File: src/rtl/gear_pkg.sv
// Shared definitions for the gear selector: drive modes, selector/led bit positions,
// and helpers that map the selector vector onto modes and legal transitions.
package gear_pkg;

    typedef enum logic [1:0] {
        PARK  = 2'd0,
        REV   = 2'd1,
        NEUT  = 2'd2,
        DRIVE = 2'd3
    } mode_t;

    // Selector switch bit positions within sw[3:0] = {P,R,N,D}
    localparam int SW_P = 3;
    localparam int SW_R = 2;
    localparam int SW_N = 1;
    localparam int SW_D = 0;
    localparam logic [3:0] SW_RST = 4'b1000;

    // led indicator positions, offset from NUM_FWD (thermometer occupies the low bits)
    localparam int LED_P_OFS = 0;
    localparam int LED_N_OFS = 1;
    localparam int LED_R_OFS = 2;

    function automatic mode_t sw_to_mode(input logic [3:0] v);
        mode_t m;
        m = PARK;
        if (v[SW_R])      m = REV;
        else if (v[SW_N]) m = NEUT;
        else if (v[SW_D]) m = DRIVE;
        return m;
    endfunction

    // Only REV<->DRIVE is forbidden; everything through PARK/NEUT is legal.
    function automatic logic move_allowed(input mode_t cur, input mode_t req);
        return (cur == PARK) || (cur == NEUT) || (req == PARK) || (req == NEUT);
    endfunction

endpackage

File: src/rtl/gear_shift_ctrl_if.sv
// Selector/throttle inputs and led/gear/fault indications of the gear controller.
// master drives the switches and throttle, slave is the controller itself.
interface gear_shift_ctrl_if #(
    parameter int NUM_FWD = 4
);
    logic [3:0]         sw;
    logic               throttle;
    logic [NUM_FWD+2:0] led;
    logic [3:0]         gear;
    logic               fault;

    modport master (output sw, output throttle, input led, input gear, input fault);
    modport slave  (input sw, input throttle, output led, output gear, output fault);
endinterface

File: src/rtl/sw_debounce.sv
// One selector bit: 2-flop synchroniser then accept after DEB_CYCLES equal samples.
// Latency 2 + DEB_CYCLES cycles from a stable change; no backpressure.
module sw_debounce #(
    parameter int   DEB_CYCLES = 16,
    parameter logic RST_VAL    = 1'b0
) (
    input  logic clk,
    input  logic rst,
    input  logic raw,
    output logic stable
);
    localparam int CW = $clog2(DEB_CYCLES);

    logic          sync1;
    logic          sync2;
    logic [CW-1:0] cnt;

    always_ff @(posedge clk) begin
        if (rst) begin
            sync1  <= RST_VAL;
            sync2  <= RST_VAL;
            cnt    <= '0;
            stable <= RST_VAL;
        end else begin
            sync1 <= raw;
            sync2 <= sync1;
            // cnt holds how many consecutive samples already disagreed with stable
            if (sync2 == stable) begin
                cnt <= '0;
            end else if (cnt == CW'(DEB_CYCLES - 1)) begin
                stable <= sync2;
                cnt    <= '0;
            end else begin
                cnt <= cnt + 1'b1;
            end
        end
    end
endmodule

File: src/rtl/gear_shift_ctrl.sv
// PRNDL selector with interlocks and throttle-timed automatic shifting in DRIVE.
// Latency DEB_CYCLES+3 from stable sw to led; no backpressure, fault is a 1-cycle pulse.
module gear_shift_ctrl
    import gear_pkg::*;
#(
    parameter int NUM_FWD      = 4,
    parameter int DEB_CYCLES   = 16,
    parameter int SHIFT_CYCLES = 1024
) (
    input  logic              clk,
    input  logic              rst,
    gear_shift_ctrl_if.slave  bus
);
    localparam int LEDW = NUM_FWD + 3;
    localparam int SCW  = $clog2(SHIFT_CYCLES);

    logic [3:0]      db;
    logic [3:0]      db_prev;
    logic            thr_prev;
    mode_t           mode;
    mode_t           mode_nxt;
    mode_t           req_mode;
    logic [3:0]      gear_q;
    logic [3:0]      gear_nxt;
    logic [SCW-1:0]  cnt;
    logic [SCW-1:0]  cnt_nxt;
    logic [LEDW-1:0] led_q;
    logic [LEDW-1:0] led_nxt;
    logic            fault_q;
    logic            fault_nxt;
    logic            changed;

    for (genvar i = 0; i < 4; i++) begin : g_deb
        sw_debounce #(
            .DEB_CYCLES (DEB_CYCLES),
            .RST_VAL    (SW_RST[i])
        ) u_deb (
            .clk    (clk),
            .rst    (rst),
            .raw    (bus.sw[i]),
            .stable (db[i])
        );
    end

    always_ff @(posedge clk) begin
        if (rst) begin
            mode     <= PARK;
            gear_q   <= '0;
            cnt      <= '0;
            fault_q  <= 1'b0;
            led_q    <= LEDW'(1) << (NUM_FWD + LED_P_OFS);
            db_prev  <= SW_RST;
            thr_prev <= 1'b0;
        end else begin
            mode     <= mode_nxt;
            gear_q   <= gear_nxt;
            cnt      <= cnt_nxt;
            fault_q  <= fault_nxt;
            led_q    <= led_nxt;
            db_prev  <= db;
            thr_prev <= bus.throttle;
        end
    end

    always_comb begin
        mode_nxt  = mode;
        gear_nxt  = gear_q;
        cnt_nxt   = cnt;
        fault_nxt = 1'b0;
        led_nxt   = '0;
        req_mode  = sw_to_mode(db);
        // Rejections only pulse once: they are tied to the debounced vector changing
        changed   = (db != db_prev);

        if (!$onehot(db)) begin
            fault_nxt = changed;
        end else if (req_mode != mode) begin
            if (move_allowed(mode, req_mode)) mode_nxt = req_mode;
            else                              fault_nxt = changed;
        end

        if (mode_nxt != mode) begin
            cnt_nxt  = '0;
            gear_nxt = (mode_nxt == DRIVE) ? 4'd1 : 4'd0;
        end else if (mode == DRIVE) begin
            if (bus.throttle != thr_prev) begin
                cnt_nxt = '0;
            end else if (cnt == SCW'(SHIFT_CYCLES - 1)) begin
                cnt_nxt = '0;
                if (bus.throttle) begin
                    if (gear_q < 4'(NUM_FWD)) gear_nxt = gear_q + 4'd1;
                end else begin
                    if (gear_q > 4'd1) gear_nxt = gear_q - 4'd1;
                end
            end else begin
                cnt_nxt = cnt + 1'b1;
            end
        end else begin
            cnt_nxt  = '0;
            gear_nxt = '0;
        end

        case (mode_nxt)
            DRIVE: begin
                for (int k = 0; k < NUM_FWD; k++) led_nxt[k] = (4'(k) < gear_nxt);
            end
            REV:     led_nxt[NUM_FWD + LED_R_OFS] = 1'b1;
            NEUT:    led_nxt[NUM_FWD + LED_N_OFS] = 1'b1;
            default: led_nxt[NUM_FWD + LED_P_OFS] = 1'b1;
        endcase
    end

    assign bus.led   = led_q;
    assign bus.gear  = gear_q;
    assign bus.fault = fault_q;

endmodule

File: src/flat_wrapper.sv
// flat-port wrapper written by rule: the top's interface ports become plain ports
module gear_shift_ctrl_flat import gear_pkg::*;
#(
    parameter int NUM_FWD      = 4,
    parameter int DEB_CYCLES   = 16,
    parameter int SHIFT_CYCLES = 1024
)
  (clk, rst, bus_sw, bus_throttle, bus_led, bus_gear, bus_fault);
  gear_shift_ctrl_if #(.NUM_FWD(NUM_FWD)) bus_i ();
  input  logic clk;
  input  logic rst;
  input wire logic [$bits(bus_i.sw)-1:0] bus_sw;
  input wire logic [$bits(bus_i.throttle)-1:0] bus_throttle;
  output wire logic [$bits(bus_i.led)-1:0] bus_led;
  output wire logic [$bits(bus_i.gear)-1:0] bus_gear;
  output wire logic [$bits(bus_i.fault)-1:0] bus_fault;
  assign bus_i.sw = bus_sw;
  assign bus_i.throttle = bus_throttle;
  assign bus_led = bus_i.led;
  assign bus_gear = bus_i.gear;
  assign bus_fault = bus_i.fault;
  gear_shift_ctrl #(.NUM_FWD(NUM_FWD), .DEB_CYCLES(DEB_CYCLES), .SHIFT_CYCLES(SHIFT_CYCLES)) u_core (.clk(clk), .rst(rst), .bus(bus_i));
endmodule
File: config.mk
export PLATFORM = asap7
export DESIGN_NAME = gear_shift_ctrl_flat
export DESIGN_NICKNAME = d
export VERILOG_FILES = /design/src/rtl/gear_pkg.sv /design/src/rtl/gear_shift_ctrl_if.sv /design/src/rtl/sw_debounce.sv /design/src/rtl/gear_shift_ctrl.sv /design/src/flat_wrapper.sv
export SDC_FILE = /design/constraint.sdc
export NUM_CORES = 1
export LEC_CHECK = 0
export ABC_AREA = 1
export BUFFER_PORTS_ARGS = -buffer_cell BUFx2_ASAP7_75t_R
export CORE_ASPECT_RATIO = 2
export CORE_MARGIN = 1.2
export CORE_UTILIZATION = 54
export CORNER = TC
export CTS_CLUSTER_DIAMETER = 40
export DETAILED_ROUTE_END_ITERATION = 6
export GPL_TIMING_DRIVEN = 0
export PLACE_DENSITY = 0.77
export SYNTH_ARGS = -nofsm -noshare
export SYNTH_HDL_FRONTEND = slang
export SYNTH_SLANG_ARGS = --single-unit
export TNS_END_PERCENT = 50
File: constraint.sdc
# times in ps, capacitances in fF
create_clock -name clk -period 297 [get_ports clk]
set_input_delay 0 -clock clk [delete_from_list [all_inputs] [get_ports clk]]
set_output_delay 0 -clock clk [all_outputs]
set_load 2 [all_outputs]
# Word level (Yosys, flattened, before mapping)
# Index checks and enable logic that the tools add are counted.
# Widths: inputs -> output; s select.
word_totals:
  register_bits: 57
  in_bits: 7
  output_inout_bits: 12
  elab_cells: 102
op_classes:
  addsub: 10
  n_lt_le_gt_ge: 6
  n_eq_ne: 20
  mux: 20
  bitwise: 6
  n_reduce_logical: 16
ops:
  columns: ["cell", "n"]
  rows:
  - ["$mux 4", 7]
  - ["$add 4x1->4 const B", 5]
  - ["$eq 4x4->1 const B", 4]
  - ["$reduce_or 3->1", 5]
  - ["$mux 2", 6]
  - ["$add 10x1->10 const B", 1]
  - ["$eq 10x10->1 const B", 1]
  - ["$eq 2x2->1 const B", 5]
  - ["$lt 1x4->1 const A", 2]
  - ["$lt 2x4->1 const A", 2]
  - ["$reduce_and 2->1", 4]
  - ["$mux 1", 7]
  - ["$not 1->1", 6]
  - ["$reduce_or 5->1", 1]
  - ["$add 1x1->2", 2]
  - ["$eq 1x1->1", 4]
  - ["$gt 4x1->1 const B", 1]
  - ["$logic_not 2->1", 2]
  - ["$lt 4x3->1 const B", 1]
  - ["$ne 2x2->1", 2]
  - ["$ne 4x4->1", 1]
  - ["$sub 4x1->4 const B", 1]
  - ["$add 3x3->3", 1]
  - ["$eq 3x1->1 const B", 1]
  - ["other kinds (4)", 6]

# Logic depth before layout (Yosys ltp)
# Gate-level depths: netlist of run 1.
logic_depth:
  ltp_word: 13
  ltp_mapped: 11
  ltp_nobuf: 10

# Hierarchy
# A second synthesis of run 1 with hierarchy kept.
hier_totals:
  hier_cells: 313
  area_unflattened_um2: 40.839
by_module_without_submodules:
  columns: ["mod", "n_inst", "cells_per_inst", "area_each_um2"]
  rows:
  - ["gear_shift_ctrl", 1, 185, 22.409]
  - ["sw_debounce (u_core.g_deb[0].u_deb ...)", 3, 32, 4.622]
  - ["sw_debounce (u_core.g_deb[3].u_deb)", 1, 32, 4.564]

# Worst setup path after synthesis of run 1
# OpenSTA, ideal clock, no wires.
synth_timing:
  path_type: "reg2reg"
  startpoint: "register u_core.g_deb[2].u_deb.stable"
  endpoint: "register u_core.cnt[1]"
  setup_time_ps: 20.4
  t_arrival_ps: 273.2
  required_time_ps: 276.6
  slack_ps: 3.4
  path_stages_with_launch: 10
  path_buffers: 2
  period_less_slack_ps: 293.6
  path_cell_list: "DFFHQNx1 BUFx6f XOR2x2 OAI21x1 NOR2x2 AOI21x1 INVx2 OR4x1 BUFx6f NOR2x2"
synth_between:
  elab_chain_len: 9
synth_rtl:
  columns: ["item", "line_no", "source"]
  rows:
  - ["start: declaration", "sw_debounce.sv:10", "output logic stable"]
  - ["start signal: assignment", "sw_debounce.sv:31", "stable <= sync2;"]
  - ["parallel branches: the longest is 6 deep, another holds $add 3x3->3", null, null]
  - ["$mux 2 (*)", "gear_shift_ctrl.sv:75", "if (!$onehot(db)) begin"]
  - ["$ne 2x2->1 (*)", "gear_shift_ctrl.sv:82", "if (mode_nxt != mode) begin"]
  - ["$reduce_or 5->1 (no line) (*)", null, null]
  - ["end signal: assignment", "gear_shift_ctrl.sv:57", "cnt <= cnt_nxt;"]
  - ["end: declaration", "gear_shift_ctrl.sv:25", "logic [SCW-1:0] cnt;"]
# Every way passes the cells marked *.
# A chain may end at the register's enable or synchronous reset.

# Final worst setup path of run 1
layout_timing:
  startpoint: "register u_core.g_deb[2].u_deb.stable"
  endpoint: "register u_core.cnt[3]"
# The elaborated chain is that of the path after synthesis.

==> qor.yml, run 1 <==
sta:
  hold_viol: 0
  fmax_mhz: 3450
  slew_violations: 0
  finalClockSkew_ps: 3.88
  worst_pin_slew_ps: 59.4
  slew_headroom: 0.814
  rsz0062_at_grt: "true"
  hold-worst-slack_ps: 6.62
  fin_crit_sh: 0.976
  setup_tns_ps: 0
  post-route-min-period_ps: 290
  setup_viol: 0
pwr:
  ir_worst_vdd_mv: 8.77
  power.leakage_nw: 46.0
  p_per_area_nw_per_um2: 10700
setup_path:
  slowest_stage: "DFFHQNx1"
  cp.arrival_ps: 340
  end_kind: "register"
  cpLargestDelayFamily: "simple AND/OR/NAND/NOR gates"
  critPathKind: "reg -> reg"
  worst-path-max-fanout: 9
  critical-path-max-stage-delay_ps: 57
  critPathLaunchType: "register"
  path_buf_inv: 3
  required_ps: 347
  cp_cell_sequence: "BUFx6f, XOR2x2, OAI21x1, NOR2x2, AOI21x1, INVx2, OR4x1, BUFx6f, NOR2x2"
run:
  drv_cap: 0
synthesis:
  avgSynthCellArea_sq_um: 0.134
  yosys.area_share.simple: 0.286
  synth_comb_area_leader: "simple AND/OR/NAND/NOR gates"
  synthTopCellsByArea: "DFFHQNx1 43%, NOR2x1 8.9%, NAND2x1 5.7%, XOR2x2 5.0%, INVx1 4.9%"
  ys_seq_area_frac: 0.432
  async_flop_share: 0
  synth_top_area_share: 0.432
  ys_seq_elements: 57
  ys_top_cells_by_count: "57 x DFFHQNx1, 43 x INVx1, 39 x NOR2x1"
  yosys.area.top_type: "DFFHQNx1"
  synth_most_common_cell: "DFFHQNx1"
  synth_ff_type: "DFFHQNx1"
  synth_xor_area_frac: 0.0750
  synth_cells: 288
  synthesis.area_sq_um: 38.5
  yosysWarnings: 1
  syn_nets: 295
  synth_adder_area_share: 0
  synth-compound-area-share: 0.131
  synth_cell_type_count: 28
global_route:
  grt_first_pass_wirelength_um: 892
  use_m2: 0.0943
  busiest_layer: "M3"
  grt_util_m4: 0.0280
  grt.total_usage: 0.0590
  grt_max_degree: 11
  gr-total-overflow: 0
  gr-usage-m3: 0.136
  grt_pass1_vias: 2215
clock_network:
  clock-sinks: 57
  cts_buffers: 9
  cts_root_buffer: "BUFx4"
  max-clock-path-buffers: 2
  clkTransAtPathRegs_ps: 20
  htreeDepth: 3
  cts_tree: "done"
  clock_latency_ps: 62
finish:
  fin_nets: 352
  antennaDiodeCount: 0
  syn_to_final_growth_pct: 23.3
  fillCellCount: 362
  final_util: 0.694
  drive_above_1_share: 0.380
drt:
  dr.pass1.iters: 2
  wl_m2_um: 171
  wl_um: 510
  viasPerCell: 5.10
  drtIter0Drc: 22
  ant_nets: 0
  vias: 2224
  wl_m4_um: 24
  drcViolationCount: 0
  routed-wl-m3_um: 297
  wire_per_inst_um: 1.17
worst_hold_path:
  min_path_type: "in -> reg"
floorplanning:
  initial_utilization: 0.563
  row_count: 43
  die_h_um: 14.3
  coreArea_sq_um: 68.3
  ios: 19
  die_x_um: 8.37
  die_area_sq_um: 120
status:
  outcome: "completed"
placement:
  port_buffers: 18
  place.gp.congestion: 0.456
  post-dp-hpwl_um: 382
-- worst paths after layout --
kind,from,endpoint,slack [ps],cells past startpoint
setup reg to reg,u_core.g_deb[2].u_deb.stable,u_core.cnt[3],7,9
hold / removal,bus_throttle,u_core.bus.gear[2],7,5
hold reg to reg,u_core.g_deb[3].u_deb.sync1,u_core.g_deb[3].u_deb.sync2,47,1
setup / recovery,u_core.g_deb[2].u_deb.stable,u_core.cnt[3],7,9
-- sequential cells by signal, summed over array words and instances (netlist names) --
register                   flops
u_core.bus.fault               1
u_core.bus.gear                4
u_core.bus.led                 7
u_core.cnt                    10
u_core.db_prev                 4
u_core.g_deb.u_deb.cnt        16
u_core.g_deb.u_deb.stable      4
u_core.g_deb.u_deb.sync1       4
u_core.g_deb.u_deb.sync2       4
u_core.mode                    2
u_core.thr_prev                1
-- per-layer routing --
| metal | up-vias | part of all wire |
|---|---|---|
| M1 | 1002 | - |
| M2 | 1162 | 0.34 |
| M3 | 38 | 0.58 |
| M4 | 22 | 0.047 |
| M5 | 0 | 0.031 |
| M6 | 0 | 0 |
| M7 | - | 0 |
-- area by class of cell --
| cell class | instances | area (sq um) | share of cell area |
|---|---|---|---|
| multi-input combinational | 178 | 19.1 | 0.403 |
| sequential | 57 | 16.6 | 0.350 |
| timing repair buffer | 46 | 3.59 | 0.0756 |
| clock buffer | 16 | 2.64 | 0.0556 |
| tap | 86 | 2.51 | 0.0529 |
| inverter | 45 | 2.00 | 0.0421 |
| buffer | 8 | 0.948 | 0.0200 |
-- metrics by stage --
stage | setup WS, ps | power (W) | instances | cell area [sq um]
3_3_place_gp | -15.7 | 0.000250 | 392 | 42.3
3_5_place_dp | -15.6 | 0.000250 | 392 | 42.3
6_report | 7.21 | 0.000505 | 436 | 47.4
2_1_floorplan | 3.42 | 0.000248 | 288 | 38.5
5_1_grt | -2.48 | 0.000517 | 436 | 47.4
4_1_cts | 5.67 | 0.000507 | 427 | 46.5
-- tightest hold or removal path, stage by stage --
cell     delay, ps
BUFx2           15
BUFx2           22
AOI22x1         10
AND2x2          22
NOR3x1          13
-- where the power goes --
group	internal (W)	switching [W]	total (W)
clock network	0.000175	0.0000853	0.000261
logic	0.00000736	0.00000757	0.0000150
registers	0.000228	0.00000184	0.000230
total	0.000411	0.0000947	0.000505
-- cell usage in the layout (no fill, tap or decap), types with 11 or more instances in the layout --
master,instances
BUFx2,37
OAI21x1,14
NAND2x1,24
NOR2x1,39
INVx1,43
AOI21x1,13
AND2x2,17
DFFHQNx1,57
BUFx3,11
XOR2x2,12
-- logic make-up after synthesis --
kind of cell | after synthesis
DFF | 57
and+or+nand+nor | 115
AOI/OAI and AO/OA | 45
buffers and inverters | 53
xor gates and xnor gates | 18
-- what timing repair did --
action                     CTS  global route
setup endpoints to repair   10            12
cloned                       0             1
setup buffers                3             8
pin swaps                    2             4
gates resized for setup      1             5
hold endpoints to repair    12             0
hold buffers                16             0
(Power assumes the default switching activity.)
==> inputs of run 2 (changes only) <==
ABC_CLOCK_PERIOD_IN_PS = 297   (was unset)
CORE_UTILIZATION = 30   (was 54)
PLACE_DENSITY = unset   (was 0.77)
SLEW_MARGIN = 0   (was unset)
==> run 2 against run 1 <==
  * Worst setup slack gained 5.0 ps
  * Wire length grew 8.2%
  * Maximum frequency grew 1.7%
  * Utilization shrank 31 points
  * Count of clock-buffer cells in the layout shrank 1
  * Sequential share of layout area shrank 0.25 points
  * Register-to-register slack gained 5 ps
  * Die area grew 60%
  * Largest cell class unchanged
  * Critical endpoint is now u_core.cnt[5]
  * Via count shrank 0.58%
  * Global-route usage shrank 2.1 points
==> qor.yml, run 2 (same netlist as run 1, synthesis figures left out) <==
finish:
  mostFrequentLayoutCells: "57 x DFFHQNx1, 43 x INVx1, 39 x NOR2x1, 39 x BUFx2, 23 x NAND2x1"
  largest_reg_flops: 16
  multi_input_area_sq_um: 19.2
  seq_area_sq_um: 16.6
  syn_to_final_growth_pct: 24.1
  antennaDiodeCount: 0
  top_register: "u_core.g_deb.u_deb.cnt"
  fillCellCount: 654
  final_common_cell: "DFFHQNx1"
  fin_nets: 356
  drive_above_1_share: 0.390
  layoutNonFillerInstCount: 470
status:
  outcome: "completed"
floorplanning:
  die_h_um: 18.4
  die_x_um: 10.4
  row_count: 58
  die_area_sq_um: 192
  ios: 19
  initial_utilization: 0.310
  coreArea_sq_um: 124
global_route:
  grt_max_degree: 11
  gr-total-overflow: 0
  grt.total_usage: 0.0375
  grt_pass1_vias: 2240
  grt_first_pass_wirelength_um: 942
placement:
  post-dp-hpwl_um: 414
  place_ws_ps: -19.2
  place.gp.congestion: 0.515
  dpl.cell_count: 422
  port_buffers: 18
setup_path:
  critPathLaunchType: "register"
  path_buf_inv: 3
  rrSetupSlack_ps: 12
  critical-path-max-stage-delay_ps: 55
  required_ps: 346
  critPathKind: "reg -> reg"
  cp_cell_sequence: "BUFx6f, XOR2x2, OAI21x1, NOR2x2, AOI21x1, INVx2, OR4x1, BUFx6f, NOR2x2"
  end_kind: "register"
  cp.arrival_ps: 334
  cpLargestDelayFamily: "simple AND/OR/NAND/NOR gates"
  slowest_stage: "DFFHQNx1"
  worst-path-max-fanout: 7
sta:
  rsz0062_at_grt: "false"
  slew_violations: 0
  setup_tns_ps: 0
  post-route-min-period_ps: 285
  fin_crit_sh: 0.959
  hold_viol: 0
  finalClockSkew_ps: 4.05
  slew_headroom: 0.815
  setup_viol: 0
  fmax_mhz: 3510
  layout_setup_ws_ps: 12.2
  worst_pin_slew_ps: 59.3
  hold-worst-slack_ps: 3.21
drt:
  dr.pass1.iters: 4
  vias: 2211
  viasPerCell: 4.70
  wire_per_inst_um: 1.17
  wl_um: 552
  ant_nets: 0
  drtIter0Drc: 24
  drcViolationCount: 0
run:
  drv_cap: 0
clock_network:
  cts_tree: "done"
  htreeDepth: 3
  cts_buffers: 9
  clkTransAtPathRegs_ps: 19
  clock-sinks: 57
  clock_latency_ps: 61
  cts_root_buffer: "BUFx4"
  max-clock-path-buffers: 2
pwr:
  p_per_area_nw_per_um2: 8780
  ir_worst_vdd_mv: 2.18
  power.leakage_nw: 45.3
worst_hold_path:
  min_path_type: "in -> reg"
## run 2: path summary, 6_finish.rpt
kind	start	endpoint	cells after the start
worst max-delay path	u_core.g_deb[3].u_deb.stable	u_core.cnt[5]	9
worst min-delay path	bus_throttle	u_core.thr_prev	4
worst max register to register	u_core.g_deb[3].u_deb.stable	u_core.cnt[5]	9
worst min register to register	u_core.g_deb[2].u_deb.sync1	u_core.g_deb[2].u_deb.sync2	1
## run 2: worst reg2reg max path: stages, from the launching register on
cell,delay [ps]
DFFHQNx1,55
BUFx6f,24
XOR2x2,29
OAI21x1,20
NOR2x2,19
AOI21x1,25
INVx2,12
OR4x1,47
BUFx6f,28
NOR2x2,14
## run 2: stage by stage
stage,area [sq um],total power [W],util
after global placement,43.2,0.000250,0.347
after floorplan,38.5,0.000248,-
after global routing,47.8,0.000431,0.384
after CTS,46.3,0.000423,0.373
after detailed placement,43.2,0.000250,0.347
final,47.8,0.000419,0.384
## run 2: area by class of cell
cell class	count	area share
inverter	45	0.0418
buffer	8	0.0198
sequential	57	0.348
timing repair buffer	50	0.0824
multi-input combinational	178	0.402
tap	116	0.0708
clock inverter	1	0.00153
clock buffer	15	0.0339
## run 2: layer usage
| layer | wire [um] | share of wire | vias to the layer above | track usage |
|---|---|---|---|---|
| M6 | 0 | 0 | 0 | 0 |
| M5 | 15 | 0.027 | 0 | 0.0159 |
| M1 | - | - | 1011 | - |
| M2 | 199 | 0.36 | 1150 | 0.0657 |
| M4 | 16 | 0.029 | 11 | 0.0143 |
| M3 | 320 | 0.58 | 39 | 0.0854 |
| M7 | 0 | 0 | - | 0 |
## run 2: where the power goes
part / leakage [nW] / internal (W) / switching (W)
combinational: 30.8 / 0.00000719 / 0.00000755
clock: 2.00 / 0.0000944 / 0.0000802
sequential: 12.5 / 0.000228 / 0.00000184
## run 2: repair_timing
item	4_1_cts	5_1_grt
resized for setup	1	5
gates cloned	0	1
setup endpoints to repair	12	12
hold buffers	15	0
pin swaps	2	6
endpoints found under the hold margin	11	0
setup buffers	3	13
==> inputs of run 3 (changes only) <==
ABC_CLOCK_PERIOD_IN_PS = 350   (was 297)
CORE_ASPECT_RATIO = 0.9   (was 2)
CTS_CLUSTER_SIZE = 28   (was unset)
clock period = 350 ps   (was 297 ps; I/O delays follow)
==> run 3 against run 2 <==
  * Die area down 1.7%
  * First-iteration DRC count up 8.3%
  * Final cell count down 11%
  * Clock skew about the same
  * Utilization down 1.4 points
  * Via count up 0.72%
  * Maximum frequency down 8.9%
  * Clock power up 47%
  * Critical path depth unchanged
  * Wire length down 5.8%
==> qor.yml, run 3 (same netlist as run 1, synthesis figures left out) <==
worst_hold_path:
  min_to: "u_core.g_deb[3].u_deb.cnt[2]"
  hold_path_depth: 7
  hp-start: "rst"
  min_path_type: "in -> reg"
floorplanning:
  initial_utilization: 0.308
  die_area_sq_um: 188
  ios: 19
  die_h_um: 13.1
  row_count: 39
  die_x_um: 14.3
  coreArea_sq_um: 125
clock_network:
  clkTransAtPathRegs_ps: 23
  hold_buffers: 16
  cts_root_buffer: "BUFx4"
  htreeDepth: 3
  cts_tree: "done"
  cts_buffers: 9
  clock-sinks: 57
  clock_latency_ps: 62
  ctsResizeCount: 0
  max-clock-path-buffers: 2
  postCtsSetupBuffers: 0
finish:
  mostFrequentLayoutCells: "57 x DFFHQNx1, 43 x INVx1, 39 x NOR2x1"
  fin_area_sq_um: 46.3
  top_register: "u_core.g_deb.u_deb.cnt"
  syn_to_final_growth_pct: 20.4
  fin_nets: 340
  largest_reg_flops: 16
  antennaDiodeCount: 0
  final_common_cell: "DFFHQNx1"
  drive_above_1_share: 0.352
sta:
  worst_pin_slew_ps: 57.3
  setup_viol: 0
  fin_crit_sh: 0.894
  slew_violations: 0
  finalClockSkew_ps: 4.01
  setup_tns_ps: 0
  fmax_mhz: 3200
  post-route-min-period_ps: 313
  hold_viol: 0
  rsz0062_at_grt: "false"
  slew_headroom: 0.821
drt:
  viasPerCell: 5.35
  ant_nets: 0
  wire_per_inst_um: 1.25
  drtIter0Drc: 26
  vias: 2227
  drcViolationCount: 0
  wl_um: 520
  dr.pass1.iters: 2
placement:
  placed_area_sq_um: 42.1
  place.gp.congestion: 0.535
  port_buffers: 18
  post-dp-hpwl_um: 386
pwr:
  p_per_area_nw_per_um2: 10000
  ir_worst_vdd_mv: 2.75
  power.leakage_nw: 43.9
setup_path:
  critPathLaunchType: "register"
  rr_endpoint: "u_core.cnt[4]"
  worst-path-max-fanout: 9
  critPathKind: "reg -> reg"
  r2r_cells: 9
  cp.arrival_ps: 361
  end_kind: "register"
  r2r_start: "u_core.g_deb[3].u_deb.stable"
  rrSetupSlack_ps: 37
  required_ps: 398
status:
  outcome: "completed"
global_route:
  grt_pass1_vias: 2219
  grt_max_degree: 12
  gr-total-overflow: 0
  grt_first_pass_wirelength_um: 931
  grt.total_usage: 0.0374
run:
  drv_cap: 0
[run 3: worst max path at each step]
stage,from,cells past startpoint,to,slack [ps]
after floorplan,u_core.g_deb[2].u_deb.stable,9,u_core.cnt[1],56
after detailed placement,u_core.g_deb[2].u_deb.stable,9,u_core.cnt[7],37
after global routing,u_core.g_deb[3].u_deb.stable,9,u_core.cnt[4],24
after CTS,u_core.g_deb[3].u_deb.stable,9,u_core.cnt[4],37
final,u_core.g_deb[3].u_deb.stable,9,u_core.cnt[4],37
after global placement,u_core.g_deb[2].u_deb.stable,9,u_core.cnt[6],37
[run 3: power by group]
group / leakage [nW] / switching [W] / internal [W]
Combinational: 26.9 / 0.00000640 / 0.00000624
Clock: 4.51 / 0.0000797 / 0.000178
Sequential: 12.5 / 0.00000150 / 0.000193
[run 3: critical path: stages (launching register included)]
cell and delay, ps:
DFFHQNx1 55, BUFx4f 27, XOR2x2 30, OAI21x1 30, NOR2x2 22, AOI21x1 34, INVx2 16, OR4x1 38
BUFx6f 29, NOR2x2 12
[run 3: metal layers]
metal | up-vias | global-route usage | share of wire | wire (um)
M5 | 2 | 0.0205 | 0.044 | 23
M3 | 46 | 0.0728 | 0.47 | 244
M7 | - | 0 | 0 | 0
M2 | 1175 | 0.0775 | 0.45 | 232
M6 | 0 | 0 | 0 | 0
M4 | 25 | 0.0128 | 0.038 | 20
M1 | 979 | - | - | -
[run 3: layout make-up]
cell class	count	area (sq um)
fillers	587	78.8
multi-input cells	178	18.9
flip-flops and latches	57	16.6
clock buffers	15	2.99
repair buffers	34	2.48
well taps	78	2.27
inverters	45	2.00
plain buffers	8	0.919
clock inverters	1	0.102
[run 3: through the flow]
step                utilization  cells  hold WS [ps]  worst slack [ps]  power (W)
detailed placement        0.336    384          24.5              36.8   0.000213
global placement          0.336    384          24.1              37.1   0.000212
finish                    0.370    416          6.67              37.3   0.000465
CTS                       0.370    416          4.73              37.0   0.000468
floorplan                     -    288          7.04              56.4   0.000210
global route              0.370    416          4.93              24.3   0.000476
